==> config.mk <==
export PLATFORM = ihp-sg13g2
export DESIGN_NAME = fwd_operand_unit
export DESIGN_NICKNAME = d
export VERILOG_FILES = /design/src/rtl/fwd_operand_unit.sv
export SDC_FILE = /design/constraint.sdc
export NUM_CORES = 1
export LEC_CHECK = 0
export ABC_AREA = 1
export BUFFER_PORTS_ARGS = -buffer_cell sg13g2_buf_2
export CAP_MARGIN = 10
export CORE_MARGIN = 20
export CORE_UTILIZATION = 49
export CTS_BUF_LIST = sg13g2_buf_4 sg13g2_buf_8 sg13g2_buf_16
export DETAILED_ROUTE_END_ITERATION = 10
export PLACE_DENSITY = 0.83
export SLEW_MARGIN = 20
export SYNTH_ARGS = -nofsm -noshare
export SYNTH_HDL_FRONTEND = slang
export SYNTH_SLANG_ARGS = --single-unit
==> constraint.sdc <==
create_clock -name clk -period 1.85 [get_ports clk]
set_input_delay 0.185 -clock clk [delete_from_list [all_inputs] [get_ports clk]]
set_output_delay 0.185 -clock clk [all_outputs]
set_load 0.02 [all_outputs]
==> src/rtl/fwd_operand_unit.sv <==
// fwd_operand_unit
// Resolves the rs/rt operands for the instruction in ID from the register
// file or a forwarding source, stalls ID while load data is not usable yet,
// and registers the resolved operands into the ID/EX boundary.
// Optional statistics counters are built only when FWD_STAT_EN is defined;
// otherwise stall_count and fwd_count are tied to zero.
//
// Handshake: an instruction in ID is accepted into EX on a rising edge when
// valid_inst_ID=1, flush=0 and stall_ID=0; that edge loads valid_EX=1 and
// both operands. Any other edge inserts a bubble (valid_EX=0) and leaves the
// operand registers unchanged.
module fwd_operand_unit #(
   parameter int WORD_SIZE = 16,
   parameter int CODE_SIZE = 6,
   parameter int MAX_WAIT  = 4
) (
   input  logic                 clk,
   input  logic                 reset,
   input  logic [CODE_SIZE-1:0] dep_code_rs,
   input  logic [CODE_SIZE-1:0] dep_code_rt,
   input  logic                 valid_inst_ID,
   input  logic                 flush,
   input  logic [WORD_SIZE-1:0] rs_data_ID,
   input  logic [WORD_SIZE-1:0] rt_data_ID,
   input  logic [WORD_SIZE-1:0] alu_result_EX,
   input  logic [WORD_SIZE-1:0] alu_result_MEM,
   input  logic [WORD_SIZE-1:0] mem_rdata_MEM,
   input  logic                 mem_rdata_valid,
   input  logic [WORD_SIZE-1:0] wb_data_WB,
   output logic                 stall_ID,
   output logic [WORD_SIZE-1:0] rs_val_EX,
   output logic [WORD_SIZE-1:0] rt_val_EX,
   output logic                 valid_EX,
   output logic                 load_timeout,
   output logic                 dep_err,
   output logic [15:0]          stall_count,
   output logic [15:0]          fwd_count,
   output logic                 fsm_state
);

   localparam logic [CODE_SIZE-1:0] CODE_NONE     = CODE_SIZE'(0);
   localparam logic [CODE_SIZE-1:0] CODE_ALU_EX   = CODE_SIZE'(1);
   localparam logic [CODE_SIZE-1:0] CODE_ALU_MEM  = CODE_SIZE'(2);
   localparam logic [CODE_SIZE-1:0] CODE_LOAD_EX  = CODE_SIZE'(3);
   localparam logic [CODE_SIZE-1:0] CODE_LOAD_MEM = CODE_SIZE'(4);
   localparam logic [CODE_SIZE-1:0] CODE_WB       = CODE_SIZE'(5);

   localparam logic [0:0] ST_RUN       = 1'b0;
   localparam logic [0:0] ST_WAIT_LOAD = 1'b1;

   localparam logic [3:0] WAIT_LIMIT = 4'(MAX_WAIT);

   // Resolution result for one operand: {needs_stall, forwarded, illegal, data}
   typedef struct packed {
      logic                 need;
      logic                 fwd;
      logic                 bad;
      logic [WORD_SIZE-1:0] data;
   } res_t;

   function automatic res_t resolve(input logic [CODE_SIZE-1:0] code,
                                    input logic [WORD_SIZE-1:0] reg_data);
      res_t r;
      r.need = 1'b0;
      r.fwd  = 1'b0;
      r.bad  = 1'b0;
      r.data = reg_data;
      case (code)
         CODE_NONE:    ;
         CODE_ALU_EX:  begin r.data = alu_result_EX;  r.fwd = 1'b1; end
         CODE_ALU_MEM: begin r.data = alu_result_MEM; r.fwd = 1'b1; end
         CODE_WB:      begin r.data = wb_data_WB;     r.fwd = 1'b1; end
         CODE_LOAD_EX: r.need = 1'b1;
         CODE_LOAD_MEM: begin
            r.fwd = 1'b1;
            if (mem_rdata_valid) r.data = mem_rdata_MEM;
            else                 r.need = 1'b1;
         end
         // Unknown codes fall back to register data and are flagged.
         default:      r.bad = 1'b1;
      endcase
      return r;
   endfunction

   res_t       rs_res;
   res_t       rt_res;
   logic       issue;
   logic [0:0] state;
   logic [0:0] state_next;
   logic [3:0] wait_cnt;
   logic [3:0] wait_cnt_next;

   // Operand resolution and the combinational stall / issue decisions
   always_comb begin
      rs_res   = resolve(dep_code_rs, rs_data_ID);
      rt_res   = resolve(dep_code_rt, rt_data_ID);
      stall_ID = ~reset & valid_inst_ID & ~flush & (rs_res.need | rt_res.need);
      issue    = valid_inst_ID & ~flush & ~stall_ID;
   end

   // Next state and wait counter; flush always returns the FSM to RUN
   always_comb begin
      state_next    = state;
      wait_cnt_next = 4'd0;
      case (state)
         ST_RUN: begin
            if (stall_ID) state_next = ST_WAIT_LOAD;
         end
         default: begin
            if (flush) begin
               state_next = ST_RUN;
            end else begin
               if (!stall_ID) state_next = ST_RUN;
               wait_cnt_next = (wait_cnt >= WAIT_LIMIT) ? WAIT_LIMIT : wait_cnt + 4'd1;
            end
         end
      endcase
   end

   assign fsm_state = state;

   // FSM, wait counter and the sticky status flags
   always_ff @(posedge clk or posedge reset) begin
      if (reset) begin
         state        <= ST_RUN;
         wait_cnt     <= 4'd0;
         load_timeout <= 1'b0;
         dep_err      <= 1'b0;
      end else begin
         state    <= state_next;
         wait_cnt <= wait_cnt_next;
         if (wait_cnt_next == WAIT_LIMIT) load_timeout <= 1'b1;
         if (valid_inst_ID && (rs_res.bad || rt_res.bad)) dep_err <= 1'b1;
      end
   end

   // ID/EX boundary: load on accepted issue, bubble otherwise
   always_ff @(posedge clk or posedge reset) begin
      if (reset) begin
         valid_EX  <= 1'b0;
         rs_val_EX <= '0;
         rt_val_EX <= '0;
      end else if (issue) begin
         valid_EX  <= 1'b1;
         rs_val_EX <= rs_res.data;
         rt_val_EX <= rt_res.data;
      end else begin
         valid_EX  <= 1'b0;
      end
   end

`ifdef FWD_STAT_EN
   // Saturating stall-cycle and forwarded-issue counters
   always_ff @(posedge clk or posedge reset) begin
      if (reset) begin
         stall_count <= 16'd0;
         fwd_count   <= 16'd0;
      end else begin
         if (stall_ID && stall_count != 16'hFFFF)
            stall_count <= stall_count + 16'd1;
         if (issue && (rs_res.fwd || rt_res.fwd) && fwd_count != 16'hFFFF)
            fwd_count <= fwd_count + 16'd1;
      end
   end
`else
   assign stall_count = 16'd0;
   assign fwd_count   = 16'd0;
`endif

endmodule

Word-level counts from Yosys, hierarchy flattened:

Index checks and enable logic that the tools add are counted.

* order comparisons: 1
* reductions and logical operators: 6
* multiplexer cells: 16
* equal/unequal tests: 11
* add/subtract/negate cells: 1
* bitwise logic cells: 9

Operators by type and width (count)
* $pmux 16 s4: 2
* $mux 16: 2
* $eq 6x2->1 const B: 4
* $eq 6x3->1 const B: 4
* $eq 6x1->1 const B: 2
* $logic_not 6->1: 2
* $mux 4: 3
* $reduce_or 6->1: 2
* $mux 1: 7
* $and 1x1->1: 5
* $add 4x1->4 const B: 1
* $eq 4x3->1 const B: 1
* $ge 4x3->1 const B: 1
* $pmux 1 s2: 2
* $not 1->1: 3
* $logic_and 1x1->1: 1
* $logic_or 1x1->1: 1
* $or 1x1->1: 1

* input bits: 113
* bits in registers: 40
* output and inout port bits: 69
* word-level logic and storage cells: 51

Depth between registers and ports, before layout:

Gate-level depths: netlist (run 1).

* word-level depth: 7
* gate-level depth with buffers: 12
* depth with buffers taken out: 10

Least setup slack after synthesis (run 1):

No wires, ideal clock.

* kind: input-to-reg
* start: input reset
* end: register rt_val_EX[15]
* library setup time: 0.118 ns
* buffers on the path: 1
* slack: 0.416 ns
* data arrival time: 1.316 ns
* data required time: 1.732 ns
* cell stages on the path: 5
* cells stage by stage: inv_1 -> a21oi_2 -> buf_8 -> nand2_1 -> nand2_2

* cells in the longest elaborated chain, start to end: 6

RTL lines
* start, declared: RTL line 18 `input logic reset,`
* $not 1->1: RTL line 97 `stall_ID = ~reset & valid_inst_ID & ~flush & (rs_res.need | rt_res.need);`
* $and 1x1->1 (3 in series): RTL line 97
* $not 1->1: RTL line 98 `issue = valid_inst_ID & ~flush & ~stall_ID;`
* $and 1x1->1: RTL line 98
* via issue: RTL line 87 `logic issue;`
* end signal, assigned: RTL line 146 `rt_val_EX <= rt_res.data;`
* end, declared: RTL line 32 `output logic [WORD_SIZE-1:0] rt_val_EX,`

The timed path passes the listed nets, and every way through them passes these cells.
A chain may end at the register's enable or synchronous reset.

Final worst setup path (run 1):

* start: input dep_code_rs[3]
* end: register rt_val_EX[15]

* cells in the longest elaborated chain, start to end: 6
* elaborated cells between the ends (all ways): 7
* those cells by class: 2 x eq/ne; 1 x mux; 4 x bitwise

RTL lines
* start, declared: RTL line 19 `input logic [CODE_SIZE-1:0] dep_code_rs,`
* $eq 6x3->1 or $eq 6x2->1 (tied branches): RTL line 68 `case (code)`
* $pmux 1 s2 (*): RTL line 68
* $or 1x1->1 (*): RTL line 97
* $and 1x1->1 (*): RTL line 97
* $not 1->1 (*): RTL line 98
* $and 1x1->1 (*): RTL line 98

Every way passes the cells marked *; elsewhere a longest branch is shown, timed or not.

==> flow_metrics.py, run 1 <==
metrics = {
    "drt": {
        "drt_iter0_markers": 222,
        "drc_errors": 0,
        "drt_wl_total_mm": 18.2,
        "dr.pass1.iters": 4,
        "ant_nets": 0,
        "drt-vias-per-instance": 5.33,
        "wl_per_cell_um": 26.0,
        "num_vias": 3737,
    },
    "logic_synthesis": {
        "syn-instance-count": 524,
        "ys_seq_area_frac": 0.319,
        "synth.avg_cell_area_um2": 11.4,
        "ys_warn_count": 1,
        "synth.ff_latch_count": 39,
        "synth_area_um2": 5990,
        "ys_types": 23,
    },
    "sta": {
        "tightest_slew_ps": 268,
        "drv_fanout": 0,
        "fmax_ghz": 0.814,
        "max-slew-margin-rel": 0.893,
        "period_needed_ps": 1230,
        "final_max_slew_viol_count": 0,
        "finalSetupViolCount": 0,
        "setup_tns_ps": 0,
        "worst_clock_skew_ps": 0.357,
        "fin_crit_sh": 0.664,
        "rsz0062_at_grt": "no",
        "final_hold_viol_count": 0,
    },
    "floorplan": {
        "die_w_um": 151,
        "die_h_um": 151,
        "rows": 28,
        "coreArea_um2": 11700,
        "tapCellCount": 0,
        "initial_utilization": 0.513,
        "num_io_pins": 182,
        "dieArea_um2": 22700,
    },
    "global_routing": {
        "antenna_found_initial": 0,
        "grt.overflow.total": 0,
        "grt_pass1_vias": 3822,
        "groute.usage.overall": 0.107,
        "grt_pass1_wl_mm": 26.3,
        "grt_start_max_net_pins": 9,
    },
    "power_and_ir_drop": {
        "comb_power_share": 0.218,
        "p_int_uw": 1620,
        "p_sw_uw": 519,
        "sw_frac_of_total": 0.243,
        "leakagePower_uw": 0.301,
        "irDropWorstVdd_mv": 15.6,
        "power.density_nw_per_um2": 286,
        "p_clk_frac": 0.182,
        "seqPwrFrac": 0.600,
    },
    "layout": {
        "area_growth_pct": 24.7,
        "antennaDiodeCount": 0,
        "nFillCells": 662,
        "drive_gt1_frac": 0.351,
        "final_util": 0.640,
        "final_nets": 815,
    },
    "clocking": {
        "cts_buffer_depth": 2,
        "clkSinkCount": 39,
        "cts_tree": "done",
        "htree_num_levels": 3,
        "clock_tree.root_cell": "buf_4",
        "cts_resized": 0,
        "path_clk_slew_ps": 40,
        "cts_made_buffers": 9,
        "clkLatencyLatePin_ps": 230,
        "hold_buffers": 0,
        "cts_setup_buffers": 0,
    },
    "run_status": {
        "status": "finished, final reports clean",
    },
    "placed_design": {
        "dpl.hpwl_mm": 15.6,
        "io_buffers": 149,
        "routabilityCongestion": 0.607,
    },
    "flow_run": {
        "drv_cap": 0,
    },
    "worst_setup_path": {
        "cp_data_arrival_time_ps": 1340,
        "crit_fanout": 8,
        "ff2ff_setup_slack_ps": 1210,
        "crit_type": "in2reg",
        "cp-end-kind": "register",
        "required_ps": 1970,
        "start_kind": "input pin",
    },
    "hold_path": {
        "holdCritPathClass": "in2reg",
    },
}
worst paths after layout:
kind,to,cells past startpoint,from
max in group asynchronous,rt_val_EX[12]$_DFFE_PP0P_,5,reset
setup / recovery,rt_val_EX[15]$_DFFE_PP0P_,11,dep_code_rs[3]
hold / removal,fsm_state$_DFF_PP0_,4,reset
min in group asynchronous,fsm_state$_DFF_PP0_,3,reset
hold reg to reg,wait_cnt[0]$_DFF_PP0_,1,wait_cnt[2]$_DFF_PP0_
setup reg to reg,load_timeout$_DFFE_PP0P_,4,fsm_state$_DFF_PP0_
cells in the final DEF (no fill, tap or decap):
master / netlist / final
inv_2: 2 / 2
buf_4: 4 / 9
nand2b_1: 1 / 1
inv_1: 34 / 35
a21oi_2: 1 / 1
a21oi_1: 3 / 3
nor3_1: 3 / 3
inv_8: 1 / 1
o21ai_1: 64 / 64
nand2_2: 71 / 71
nor2_1: 45 / 45
inv_4: 1 / 1
nor2b_1: 1 / 1
dfrbpq_1: 39 / 39
nor3_2: 2 / 2
tielo: 1 / 32
nand2_1: 184 / 184
buf_1: 34 / 36
nor2_2: 10 / 10
buf_2: 5 / 149
nand3_1: 11 / 11
or2_1: 1 / 1
sequential cells by signal, indices dropped and copies added (netlist names):
name / count
dep_err: 1
fsm_state: 1
valid_EX: 1
rs_val_EX: 16
wait_cnt: 3
rt_val_EX: 16
load_timeout: 1
per-stage QoR:
step                hold slack [ps]  setup slack (ps)  total power (µW)  std cells  cell area, µm²
global placement                239               477              1740        691            7340
global route                    170               593              2220        701            7470
CTS                             178               658              2140        701            7470
floorplan                       236               416              1560        555            6220
detailed placement              266               440              1760        691            7340
finish                          185               622              2130        701            7470
cells by family after synthesis:
group                  Yosys count  synth area share
buffers and inverters           87             0.120
other                            1           0.00121
AOI/OAI and AO/OA               68             0.104
DFF                             39             0.319
and+or+nand+nor                329             0.456
synth_stat cells:
library cell | count | area, µm²
o21ai_1 | 64 | 581
buf_4 | 4 | 58.1
nand2b_1 | 1 | 9.07
inv_1 | 34 | 185
inv_4 | 1 | 10.9
or2_1 | 1 | 9.07
tielo | 1 | 7.26
nor3_1 | 3 | 27.2
dfrbpq_1 | 39 | 1910
buf_1 | 34 | 247
inv_8 | 1 | 18.1
nor2_2 | 10 | 109
nor3_2 | 2 | 32.7
nor2b_1 | 1 | 9.07
inv_2 | 2 | 14.5
buf_2 | 5 | 45.4
nand2_1 | 184 | 1340
nand3_1 | 11 | 99.8
buf_8 | 6 | 142
a21oi_2 | 1 | 14.5
a21oi_1 | 3 | 27.2
nor2_1 | 45 | 327
nand2_2 | 71 | 773
area by class of cell:
cell class | instances | area (µm²) | area share
clock buffers | 9 | 131 | 0.0175
clock inverters | 1 | 5.44 | 0.000728
inverters | 38 | 229 | 0.0306
multi-input cells | 397 | 3350 | 0.449
flip-flops and latches | 39 | 1910 | 0.256
tie cells | 32 | 232 | 0.0311
repair buffers | 185 | 1610 | 0.216
per-layer routing:
layer	routed length (µm)	track usage	up-vias	part of all wire
Metal1	-	-	1943	-
Metal5	22	0	-	0.0012
Metal2	8580	0.250	1638	0.47
Metal3	8400	0.177	153	0.46
Metal4	1240	0.0109	3	0.068
power by group through the flow:
stage | clock network [µW] | registers, µW | logic, µW
3_5_place_dp | 0 | 1290 | 462
2_1_floorplan | 0 | 1350 | 213
4_1_cts | 395 | 1280 | 464
5_1_grt | 430 | 1290 | 507
3_3_place_gp | 0 | 1290 | 451
6_report | 388 | 1280 | 465
worst max-delay path, stage by stage:
cell	delay [ps]
buf_2	90
inv_8	30
nand3_1	60
nor2_1	50
nor2_1	70
nand3_1	200
a21oi_2	100
buf_1	110
buf_1	250
nand2_1	140
nand2_2	40
Power figures use the tool's default switching activity.
==> run 2, diff against run 1 <==
- ABC_AREA: 1 -> 0
- CORE_UTILIZATION: 49 -> 43
- PLACE_DENSITY: 0.83 -> 0.79
- clock period: 1.85 -> 1.1 ns (I/O delays scaled with it)
==> run 2 against run 1 <==
Compared with the run above: combinational power grew 100%; die area up 0.89%; clock-buffer cell count unchanged; clock skew is 4.0 ps higher; synthesized cell count shrank 30%; cell count fell by 16%; sequential share of layout area decreased by 0.16 points; register-to-register slack worse by 680 ps; via count shrank 1.1%; clock power up 76%; non-clock buffer count rose by 63; largest power group unchanged.
==> flow_metrics.py, run 2 <==
metrics = {
    "global_routing": {
        "antenna_found_initial": 0,
        "grt_start_max_net_pins": 9,
        "grt.overflow.total": 0,
        "groute.usage.overall": 0.109,
        "grt_pass1_vias": 3765,
        "grt_pass1_wl_mm": 27.7,
    },
    "worst_setup_path": {
        "rr_worst_depth": 3,
        "crit_fanout": 8,
        "endpoint": "rs_val_EX[4]$_DFFE_PP0P_",
        "ff2ff_setup_slack_ps": 530,
        "start_kind": "input pin",
        "rr_endpoint": "load_timeout$_DFFE_PP0P_",
        "required_ps": 1220,
        "crit_type": "in2reg",
        "cp-end-kind": "register",
        "cp_data_arrival_time_ps": 1200,
        "r2r_start": "fsm_state$_DFF_PP0_",
        "critical_path.startpoint": "dep_code_rs[5]",
    },
    "clocking": {
        "cts_buffer_depth": 2,
        "clkLatencyLatePin_ps": 240,
        "cts_made_buffers": 9,
        "clkSinkCount": 39,
        "path_clk_slew_ps": 50,
        "htree_num_levels": 3,
        "cts_tree": "done",
        "clock_tree.root_cell": "buf_4",
    },
    "sta": {
        "drv_fanout": 0,
        "final_hold_viol_count": 0,
        "fin_crit_sh": 0.984,
        "finalSetupViolCount": 0,
        "worst_clock_skew_ps": 4.31,
        "fmax_ghz": 0.924,
        "tightest_slew_ps": 299,
        "final_max_slew_viol_count": 0,
        "period_needed_ps": 1080,
        "max-slew-margin-rel": 0.881,
        "hold_slack_ps": 77.8,
    },
    "floorplan": {
        "rows": 28,
        "num_io_pins": 182,
        "tapCellCount": 0,
        "die_w_um": 151,
        "dieArea_um2": 22900,
        "coreArea_um2": 11700,
        "initial_utilization": 0.453,
        "die_h_um": 151,
    },
    "power_and_ir_drop": {
        "irDropWorstVdd_mv": 7.98,
        "power.density_nw_per_um2": 510,
        "leakagePower_uw": 0.311,
    },
    "logic_synthesis": {
        "ys_warn_count": 1,
        "ys.flop_type": "dfrbpq_1",
        "synth.ff_latch_count": 39,
        "synth_top_area_frac": 0.359,
        "synth_most_common_cell": "nand4_1",
        "ys_types": 27,
        "synth_area_um2": 5320,
        "syn-instance-count": 367,
        "synth_common_cells": "nand4_1, buf_1, dfrbpq_1",
        "ys_seq_area_frac": 0.359,
        "synth.avg_cell_area_um2": 14.5,
        "synth_top_area_cell": "dfrbpq_1",
        "netlist_top_cells_area": "dfrbpq_1, nand4_1, mux2_1",
    },
    "layout": {
        "final_common_cell": "buf_2",
        "layout_common_cells": "buf_2, nand4_1, buf_1, dfrbpq_1, nand3_1",
        "final_nets": 706,
        "antennaDiodeCount": 0,
        "nFillCells": 626,
        "drive_gt1_frac": 0.345,
        "instances_no_fill": 592,
        "area_growth_pct": 41.3,
        "reg_top3": "rs_val_EX: 16 flops, rt_val_EX: 16 flops, wait_cnt: 3 flops",
    },
    "drt": {
        "drt_iter0_markers": 334,
        "ant_nets": 0,
        "drc_errors": 0,
        "wl_per_cell_um": 32.3,
        "drt-vias-per-instance": 6.24,
        "dr.pass1.iters": 4,
        "drt_wl_total_mm": 19.1,
        "num_vias": 3696,
    },
    "placed_design": {
        "dpl.hpwl_mm": 16.2,
        "dp_cells": 578,
        "io_buffers": 149,
        "routabilityCongestion": 0.642,
    },
    "hold_path": {
        "holdCritPathClass": "in2reg",
        "min_from": "valid_inst_ID",
    },
    "flow_run": {
        "drv_cap": 0,
    },
    "run_status": {
        "status": "finished, final reports clean",
    },
}
-- run 2: how the worst min path moves through the flow --
stage | to | slack [ps] | depth (start not counted)
floorplan | dep_err$_DFFE_PP0P_ | 230 | 1
global placement | wait_cnt[1]$_DFF_PP0_ | 250 | 1
detailed placement | wait_cnt[1]$_DFF_PP0_ | 270 | 1
CTS | dep_err$_DFFE_PP0P_ | 70 | 2
global route | dep_err$_DFFE_PP0P_ | 60 | 2
finish | dep_err$_DFFE_PP0P_ | 80 | 2
-- run 2: power by group --
group / switching (µW) / internal [µW]
clock network: 377 / 304
logic: 511 / 438
registers: 72.6 / 2130
-- run 2: timing repair --
item	in CTS	in global routing
resized for setup	0	4
hold buffers	0	0
setup buffers	0	4
setup endpoints to repair	0	12
-- run 2: area by class of cell --
type                    instances  area, µm²  area share
clock inverters                 1       5.44    0.000724
flip-flops and latches         39       1910       0.254
inverters                       5       27.2     0.00362
repair buffers                248       2320       0.308
tie cells                      32        232      0.0309
multi-input cells             258       2900       0.385
clock buffers                   9        131      0.0174
-- run 2: logic make-up after synthesis --
logic type	synth area share
other	0.00136
and+or+nand+nor	0.311
AOI/OAI and AO/OA	0.114
DFF	0.359
xor gates and xnor gates	0.00818
muxes	0.109
buffers and inverters	0.0972
-- run 2: critical path, stage by stage --
cell and delay, ps:
buf_2 70, nor4_2 230, buf_1 120, buf_1 110
buf_2 110, buf_8 80, nand3_1 90, nand4_1 80
a21o_1 90, mux2_1 90
-- run 2: stage by stage --
| step | power, µW | cell area [µm²] | setup TNS, ps | setup WS [ps] | utilization |
|---|---|---|---|---|---|
| 3_5_place_dp | 3160 | 7340 | -4810 | -207 | 0.625 |
| 4_1_cts | 3840 | 7470 | 0 | 35.1 | 0.637 |
| 5_1_grt | 3980 | 7520 | -8.05 | -8.05 | 0.641 |
| 2_1_floorplan | 2680 | 5550 | 0 | 0.321 | - |
| 6_report | 3830 | 7520 | 0 | 17.5 | 0.641 |
| 3_3_place_gp | 3130 | 7340 | -3250 | -133 | 0.625 |
-- run 2: layer usage --
layer	part of all wire	global-route usage	wire, µm	vias up
Metal1	-	-	-	1803
Metal2	0.47	0.261	9040	1698
Metal3	0.47	0.180	8930	190
Metal4	0.061	0.00436	1160	5
Metal5	0.00084	0	16	-
==> run 3, diff against run 2 <==
- CELL_PAD_IN_SITES_DETAIL_PLACEMENT: unset -> 1
- CELL_PAD_IN_SITES_GLOBAL_PLACEMENT: unset -> 2
- CORE_UTILIZATION: 43 -> 24
- HOLD_SLACK_MARGIN: unset -> 0.02
- PLACE_DENSITY: 0.79 -> unset
- PLACE_DENSITY_LB_ADDON: unset -> 0.1
==> run 3 against run 2 <==
Compared with the run above: worst setup slack gained 16 ps; sequential share of layout area shrank 1.0 points; die area up 56%; clock power rose by 48%; power is 9.3% higher; wire length grew 13%; critical path depth fell by 2; critical path type unchanged.
==> flow_metrics.py, run 3 (same netlist as run 2, synthesis figures left out) <==
metrics = {
    "run_status": {
        "status": "finished, final reports clean",
    },
    "power_and_ir_drop": {
        "power.density_nw_per_um2": 535,
        "comb_power_share": 0.233,
        "p_int_uw": 3210,
        "p_sw_uw": 983,
        "p_clk_frac": 0.240,
        "leakagePower_uw": 0.835,
        "irDropWorstVdd_mv": 29.5,
        "seqPwrFrac": 0.527,
        "sw_frac_of_total": 0.235,
        "power_uw": 4190,
    },
    "worst_setup_path": {
        "cp_data_arrival_time_ps": 1120,
        "required_ps": 1150,
        "crit_type": "in2reg",
        "slowest_stage": "a221oi_1",
        "start_kind": "input pin",
        "cp-end-kind": "register",
        "critPathTopFamily": "buffers and inverters",
        "crit_buf_inv": 3,
        "cp_slowest_stage_delay_ps": 210,
        "crit_fanout": 7,
        "cp_cell_sequence": "buf_2 -> or3_1 -> nor3_2 -> a21o_1 -> a221oi_1 -> buf_4 -> buf_1 -> mux2_1",
    },
    "floorplan": {
        "num_io_pins": 182,
        "die_w_um": 189,
        "coreArea_um2": 21300,
        "initial_utilization": 0.250,
        "die_h_um": 189,
        "dieArea_um2": 35700,
        "rows": 38,
        "tapCellCount": 0,
    },
    "placed_design": {
        "routabilityCongestion": 0.573,
        "dpl.hpwl_mm": 18.3,
        "io_buffers": 149,
    },
    "layout": {
        "register_area_um2": 1910,
        "layout_common_cells": "buf_2, nand4_1, buf_1, dfrbpq_1, nand3_1",
        "multi_input_area_um2": 2900,
        "drive_gt1_frac": 0.356,
        "nFillCells": 1611,
        "final_nets": 710,
        "final_util": 0.368,
        "antennaDiodeCount": 0,
        "area_growth_pct": 47.2,
        "reg_top3": "rs_val_EX: 16 flops, rt_val_EX: 16 flops, wait_cnt: 3 flops",
        "final_common_cell": "buf_2",
    },
    "clocking": {
        "htree_num_levels": 3,
        "path_clk_slew_ps": 30,
        "clock_tree.root_cell": "buf_8",
        "clkSinkCount": 39,
        "clkLatencyLatePin_ps": 170,
        "hold_buffers": 0,
        "cts_buffer_depth": 2,
        "cts_tree": "done",
        "cts_made_buffers": 9,
    },
    "global_routing": {
        "grtUsagemetal2": 0.186,
        "grt.overflow.total": 0,
        "grt_start_max_net_pins": 9,
        "antenna_found_initial": 0,
        "metal3_usage": 0.136,
        "top_usage_layer": "Metal2",
        "grt_pass1_wl_mm": 30.8,
        "use_metal4": 0.000995,
        "groute.usage.overall": 0.0793,
        "grt_pass1_vias": 3923,
    },
    "sta": {
        "final_max_slew_viol_count": 0,
        "final_hold_viol_count": 0,
        "finalSetupViolCount": 0,
        "fmax_ghz": 0.937,
        "tightest_slew_ps": 263,
        "drv_fanout": 0,
        "period_needed_ps": 1070,
        "worst_clock_skew_ps": 1.36,
        "max-slew-margin-rel": 0.895,
        "rsz0062_at_grt": "no",
        "fin_crit_sh": 0.970,
    },
    "drt": {
        "wl_per_cell_um": 36.1,
        "ant_nets": 0,
        "drt_iter0_markers": 194,
        "drt-vias-per-instance": 5.90,
        "dr.pass1.iters": 4,
        "drc_errors": 0,
        "num_vias": 3515,
        "drt_wl_total_mm": 21.5,
    },
    "flow_run": {
        "drv_cap": 0,
    },
    "hold_path": {
        "holdCritPathClass": "in2reg",
    },
}
## run 3: metrics by stage
stage               area [µm²]  setup slack (ps)  hold WS, ps  instances  TNS [ps]
floorplan                 5550             0.321          235        398         0
global placement          7570              -159          251        582     -3090
detailed placement        7570              -173          266        582     -3830
CTS                       7790              22.9          113        592         0
global route              7830              4.64          111        596         0
finish                    7830              33.0          128        596         0
## run 3: what timing repair did
action | in CTS | in global routing
setup buffers | 0 | 4
gates resized for setup | 0 | 3
endpoints found under the setup margin | 0 | 12
## run 3: path summary, 6_finish.rpt
path / startpoint / endpoint / slack (ps) / cells past startpoint
max: dep_code_rt[3] / rs_val_EX[14]$_DFFE_PP0P_ / 30 / 8
min: valid_inst_ID / dep_err$_DFFE_PP0P_ / 130 / 2
max reg2reg: fsm_state$_DFF_PP0_ / load_timeout$_DFFE_PP0P_ / 530 / 3
min reg2reg: wait_cnt[2]$_DFF_PP0_ / wait_cnt[0]$_DFF_PP0_ / 270 / 1
max in group asynchronous: reset / rt_val_EX[7]$_DFFE_PP0P_ / 500 / 4
min in group asynchronous: reset / rs_val_EX[11]$_DFFE_PP0P_ / 270 / 3
## run 3: worst reg2reg max path: stages (launching register included)
cell,delay [ps]
dfrbpq_1,180
nand2b_1,100
nor2_1,100
or2_1,80
## run 3: final cells by class
cell class	count	share of cell area
Tie cell	32	0.0297
Inverter	5	0.00348
Multi-Input combinational cell	258	0.370
Timing Repair Buffer	252	0.325
Sequential cell	39	0.244
Clock buffer	9	0.0271
Clock inverter	1	0.000695
## run 3: layer usage
layer,vias up,routed length (µm)
Metal1,1810,-
Metal2,1618,10900
Metal3,87,10200
Metal4,0,483
Metal5,-,0
## run 3: power by group through the flow
| stage | Sequential (µW) | Clock [µW] | Combinational [µW] |
|---|---|---|---|
| final | 2210 | 1010 | 974 |
| after global routing | 2230 | 1100 | 1060 |
| after CTS | 2210 | 1030 | 981 |
| after detailed placement | 2230 | 0 | 978 |
| after global placement | 2220 | 0 | 971 |
| after floorplan | 2320 | 0 | 357 |
